===== src/rtl/debounce_pkg.sv =====
// Shared encodings and limits for the input debounce filter.
package debounce_pkg;

    typedef enum logic [1:0] {
        LOW      = 2'b00,
        LOW_CHK  = 2'b01,
        HIGH     = 2'b10,
        HIGH_CHK = 2'b11
    } state_e;

    localparam logic [7:0] GLITCH_MAX = 8'd255;

endpackage


===== src/rtl/sync_chain.sv =====
// Multi-flop synchronizer for an asynchronous level input.
module sync_chain #(
    parameter int SYNC_STAGES = 2
) (
    input  logic clk,
    input  logic reset,
    input  logic d,
    output logic q
);

    logic [SYNC_STAGES-1:0] sync_q;
    logic [SYNC_STAGES-1:0] sync_d;

    assign sync_d = {sync_q[SYNC_STAGES-2:0], d};
    assign q      = sync_q[SYNC_STAGES-1];

    always_ff @(posedge clk) begin
        if (reset) begin
            sync_q <= '0;
        end else begin
            sync_q <= sync_d;
        end
    end

endmodule


===== src/rtl/input_debounce_filter.sv =====
// Debounces a raw pad level: synchronize, then require STABLE_CNT
// consecutive agreeing strobed samples before changing in_clean.
module input_debounce_filter
    import debounce_pkg::*;
#(
    parameter int SYNC_STAGES = 2,
    parameter int STABLE_CNT  = 4
) (
    input  logic       clk,
    input  logic       reset,
    input  logic       in_raw,
    input  logic       sample_en,
    input  logic       clr_glitch,
    output logic       in_clean,
    output logic       rise,
    output logic       fall,
    output logic [7:0] glitch_cnt
);

    localparam logic [7:0] STABLE_LAST = 8'(STABLE_CNT - 1);

    logic       sync;
    state_e     state_q, state_d;
    logic [7:0] cnt_q, cnt_d;
    logic       clean_q, clean_d;
    logic       rise_q, rise_d;
    logic       fall_q, fall_d;
    logic [7:0] glitch_q, glitch_d;
    logic       glitch_ev;

    sync_chain #(
        .SYNC_STAGES(SYNC_STAGES)
    ) u_sync (
        .clk  (clk),
        .reset(reset),
        .d    (in_raw),
        .q    (sync)
    );

    always_comb begin
        state_d   = state_q;
        cnt_d     = cnt_q;
        clean_d   = clean_q;
        rise_d    = 1'b0;
        fall_d    = 1'b0;
        glitch_ev = 1'b0;
        if (sample_en) begin
            unique case (state_q)
                LOW: begin
                    if (sync) begin
                        state_d = LOW_CHK;
                        cnt_d   = 8'd1;
                    end
                end
                LOW_CHK: begin
                    if (!sync) begin
                        state_d   = LOW;
                        cnt_d     = 8'd0;
                        glitch_ev = 1'b1;
                    end else if (cnt_q == STABLE_LAST) begin
                        // Counter is cleared instead of reaching STABLE_CNT.
                        state_d = HIGH;
                        cnt_d   = 8'd0;
                        clean_d = 1'b1;
                        rise_d  = 1'b1;
                    end else begin
                        cnt_d = cnt_q + 8'd1;
                    end
                end
                HIGH: begin
                    if (!sync) begin
                        state_d = HIGH_CHK;
                        cnt_d   = 8'd1;
                    end
                end
                HIGH_CHK: begin
                    if (sync) begin
                        state_d   = HIGH;
                        cnt_d     = 8'd0;
                        glitch_ev = 1'b1;
                    end else if (cnt_q == STABLE_LAST) begin
                        state_d = LOW;
                        cnt_d   = 8'd0;
                        clean_d = 1'b0;
                        fall_d  = 1'b1;
                    end else begin
                        cnt_d = cnt_q + 8'd1;
                    end
                end
            endcase
        end
        glitch_d = glitch_q;
        if (clr_glitch) begin
            glitch_d = 8'd0;
        end else if (glitch_ev && glitch_q != GLITCH_MAX) begin
            glitch_d = glitch_q + 8'd1;
        end
    end

    always_ff @(posedge clk) begin
        if (reset) begin
            state_q  <= LOW;
            cnt_q    <= 8'd0;
            clean_q  <= 1'b0;
            rise_q   <= 1'b0;
            fall_q   <= 1'b0;
            glitch_q <= 8'd0;
        end else begin
            state_q  <= state_d;
            cnt_q    <= cnt_d;
            clean_q  <= clean_d;
            rise_q   <= rise_d;
            fall_q   <= fall_d;
            glitch_q <= glitch_d;
        end
    end

    assign in_clean   = clean_q;
    assign rise       = rise_q;
    assign fall       = fall_q;
    assign glitch_cnt = glitch_q;

endmodule


===== config.mk =====
export PLATFORM = ihp-sg13g2
export DESIGN_NAME = input_debounce_filter
export DESIGN_NICKNAME = d
export VERILOG_FILES = /design/src/rtl/debounce_pkg.sv /design/src/rtl/sync_chain.sv /design/src/rtl/input_debounce_filter.sv
export SDC_FILE = /design/constraint.sdc
export NUM_CORES = 1
export LEC_CHECK = 0
export BUFFER_PORTS_ARGS = -buffer_cell sg13g2_buf_2
export CORE_MARGIN = 35
export CORE_UTILIZATION = 55
export DETAILED_ROUTE_END_ITERATION = 10
export PLACE_DENSITY = 0.78
export SETUP_SLACK_MARGIN = 0.2
export SLEW_MARGIN = 0
export SYNTH_ARGS = -nofsm -noshare
export SYNTH_HDL_FRONTEND = slang
export SYNTH_SLANG_ARGS = --single-unit

===== constraint.sdc =====
create_clock -name clk -period 1.3 [get_ports clk]
set_input_delay 0.065 -clock clk [delete_from_list [all_inputs] [get_ports clk]]
set_output_delay 0.065 -clock clk [all_outputs]
set_load 0.03 [all_outputs]

==> impl_metrics.json <==
{
  "avgSynthCellArea_um2": 16.09,
  "wl_per_cell_um": 21.65,
  "drt_pass1_iterations": 4,
  "setup_viol": 0,
  "die-area_mm2": 0.01801,
  "switching_share_pct": 14.72,
  "syn_inst": 141,
  "cpMaxStageDelayCell": "dfrbpq_1",
  "comb_power_share_pct": 4.4,
  "antenna_cells": 0,
  "cts_root_buf": "buf_2",
  "core_area_mm2": 0.003861,
  "fin_setup_tns_ns": 0,
  "finalNetCount": 195,
  "synthFlopType": "dfrbpq_1",
  "clock_path_buffers": 2,
  "clock_power_share_pct": 18.0,
  "fin_crit_ns": 1.043,
  "start_util_pct": 58.74,
  "switchingPower_mw": 0.1824,
  "cp_data_arrival_time_ns": 1.12,
  "peakVddDrop_v": 0.003366,
  "nWellTaps": 0,
  "ant_nets": 0,
  "wl_metal4_um": 228,
  "io_buffers": 15,
  "fin_skew_ns": 0.01279,
  "cpPeakStageDelay_ns": 0.25,
  "rrSetupSlack_ns": 0.26,
  "first_global_vias": 1065,
  "crit_family": "simple AND/OR/NAND/NOR gates",
  "max-cap-violations": 0,
  "cellLeakagePower_nw": 84.23,
  "num_vias": 1147,
  "overflow": 0,
  "cts_buffers": 5,
  "drt-metal2-wl_um": 2231,
  "hold_viol": 0,
  "hpwl_um": 3090,
  "setup_ws_ns": 0.2568,
  "syn-cell-area_mm2": 0.002268,
  "fillCellCount": 188,
  "gp_congestion": 0.4872,
  "fp-row-count": 16,
  "yosys-top-cells-area": "dfrbpq_1 (50%), nand3_1 (5.2%), a21oi_1 (4.0%), nand4_1 (3.8%), nand2_1 (3.5%)",
  "clock-sinks": 23,
  "rsz0062_at_grt": "false",
  "place_ws_ns": 0.09113,
  "drcViolationCount": 0,
  "htreeDepth": 2,
  "relSlewSlack_pct": 88.81,
  "synth.ff_latch_count": 23,
  "crit_chain": "nor4_2 > nand4_1 > buf_2 > or2_1 > a21oi_1",
  "fin_crit_sh_pct": 80.25,
  "hp-class": "input port to flip-flop",
  "grt_pass1_wl_um": 6314,
  "cp-end-kind": "flip-flop",
  "required_ns": 1.37,
  "p_per_area_mw_per_mm2": 462.1,
  "finalWirelength_um": 4091,
  "die_h_um": 134.2,
  "io_pins": 16,
  "dr_wl_metal3_um": 1631,
  "clkTransAtPathRegs_ns": 0.07,
  "area_growth_pct": 18.24,
  "clk_latency_ns": 0.20,
  "synth.largest_area_cell": "dfrbpq_1",
  "tightest_slew_ns": 0.2807,
  "antenna_found_initial": 0,
  "drv_slew": 0,
  "drive_gt1_share_pct": 15.34,
  "die_width_um": 134.2,
  "yosys_warnings": 1,
  "grt_max_degree": 9,
  "yosysSeqAreaShare_pct": 49.68,
  "cts_tree": "done",
  "status": "finished clean",
  "fmax_ghz": 0.9586,
  "cp-start-kind": "flip-flop",
  "internal-power_mw": 1.057,
  "pwr-share-seq_pct": 77.6,
  "path_class": "flip-flop to flip-flop",
  "drtIter0Drc": 57,
  "fanout_violations": 0,
  "synth.distinct_cells": 28,
  "via_per_inst": 6.069,
  "worstPathMaxFanout": 6,
  "yosysTopAreaCellShare_pct": 49.68,
  "worst-path-buf-inv": 1,
  "grt_use_total_pct": 3.106
}
-- synth_stat cells, drive strengths merged (2+ instances only) --
| cell type | instances |
|---|---|
| inv | 8 |
| nand3 | 13 |
| or2 | 2 |
| nand4 | 8 |
| nor4 | 6 |
| and3 | 2 |
| mux2 | 3 |
| nor2 | 9 |
| or4 | 3 |
| and4 | 2 |
| buf | 5 |
| o21ai | 7 |
| and2 | 4 |
| a22oi | 4 |
| a21oi | 10 |
| nor3 | 6 |
| nand2b | 4 |
| nand2 | 11 |
| nor2b | 5 |
| dfrbpq | 23 |
-- routing by layer --
metal   part of all wire, %  GRT usage [%]  vias up
Metal1                    -              -      597
Metal2                   55          7.944      502
Metal3                   40          4.615       48
Metal4                  5.6         0.2514        0
Metal5                    0              0        -
-- cell usage in the layout (no fill, tap or decap), types with 2 or more instances in the layout --
master / n
a21oi_1: 10
a22oi_1: 4
and2_1: 4
and3_1: 2
and4_1: 2
buf_1: 5
buf_2: 23
dfrbpq_1: 21
dfrbpq_2: 2
inv_1: 9
mux2_1: 3
nand2_1: 10
nand2b_1: 4
nand3_1: 13
nand4_1: 8
nor2_1: 9
nor2b_1: 5
nor3_1: 6
nor4_1: 4
nor4_2: 2
o21ai_1: 7
or2_1: 2
or4_1: 3
tiehi: 23
-- per-stage QoR --
| step | total power, mW | hold slack (ns) | cells | cell area, µm² | util (%) |
|---|---|---|---|---|---|
| final | 1.239 | 0.08976 | 189 | 2682 | 69.45 |
| after CTS | 1.241 | 0.008518 | 185 | 2635 | 68.23 |
| after global placement | 1.026 | 0.2220 | 176 | 2542 | 65.84 |
| after global routing | 1.273 | 0.09877 | 189 | 2682 | 69.45 |
| after floorplan | 1.013 | 0.1551 | 163 | 2428 | - |
| after detailed placement | 1.028 | 0.2251 | 176 | 2542 | 65.84 |
-- power by group through the flow --
stage	Sequential, mW	Combinational [mW]	Clock [mW]
after detailed placement	0.980	0.0475	0
after global routing	0.959	0.0614	0.253
after floorplan	0.982	0.0312	0
final	0.962	0.0548	0.223
after CTS	0.961	0.0507	0.230
after global placement	0.980	0.0460	0
-- logic make-up (layout without fill, tap and decap cells) --
| kind of cell | count (synthesis) | in the layout | synth area share (%) |
|---|---|---|---|
| AOI/OAI and AO/OA | 23 | 23 | 9.914 |
| xor gates and xnor gates | 2 | 2 | 1.280 |
| buffers and inverters | 13 | 39 | 3.840 |
| DFF | 23 | 23 | 49.68 |
| muxes | 3 | 3 | 2.400 |
| other | 1 | 23 | 0.3200 |
| and+or+nand+nor | 76 | 76 | 32.56 |
-- flip-flops by register name, summed over array words and instances, names as in the netlist --
signal         flops
rise               1
fall               1
glitch_cnt         8
cnt_q              8
state_q            2
in_clean           1
u_sync.sync_q      2
-- final timing paths --
kind	depth (start not counted)	startpoint	to
hold reg to reg	1	u_sync.sync_q[0]	u_sync.sync_q[1]
setup / recovery	5	cnt_q[3]	state_q[1]
setup reg to reg	5	cnt_q[3]	state_q[1]
hold / removal	4	clr_glitch	glitch_cnt[2]
-- layout make-up --
class	instances	area (µm²)	area share [%]
Multi-Input combinational cell	104	1051	39.17
Clock buffer	5	45.36	1.691
Clock inverter	1	5.443	0.2030
Tie cell	23	166.9	6.225
Inverter	8	43.55	1.624
Timing Repair Buffer	25	239.5	8.931
Sequential cell	23	1130	42.15
-- repair_timing --
item	in CTS	in global routing
endpoints found under the setup margin	12	14
hold buffers	0	1
resized for setup	0	3
endpoints found under the hold margin	0	1
setup buffers	3	3
pin swaps	3	1
-- worst register-to-register path: stages (launching register included) --
cell,delay [ns]
dfrbpq_1,0.25
nor4_2,0.24
nand4_1,0.13
buf_2,0.13
or2_1,0.11
a21oi_1,0.06
Note: power is estimated with default switching activity, not from simulation.
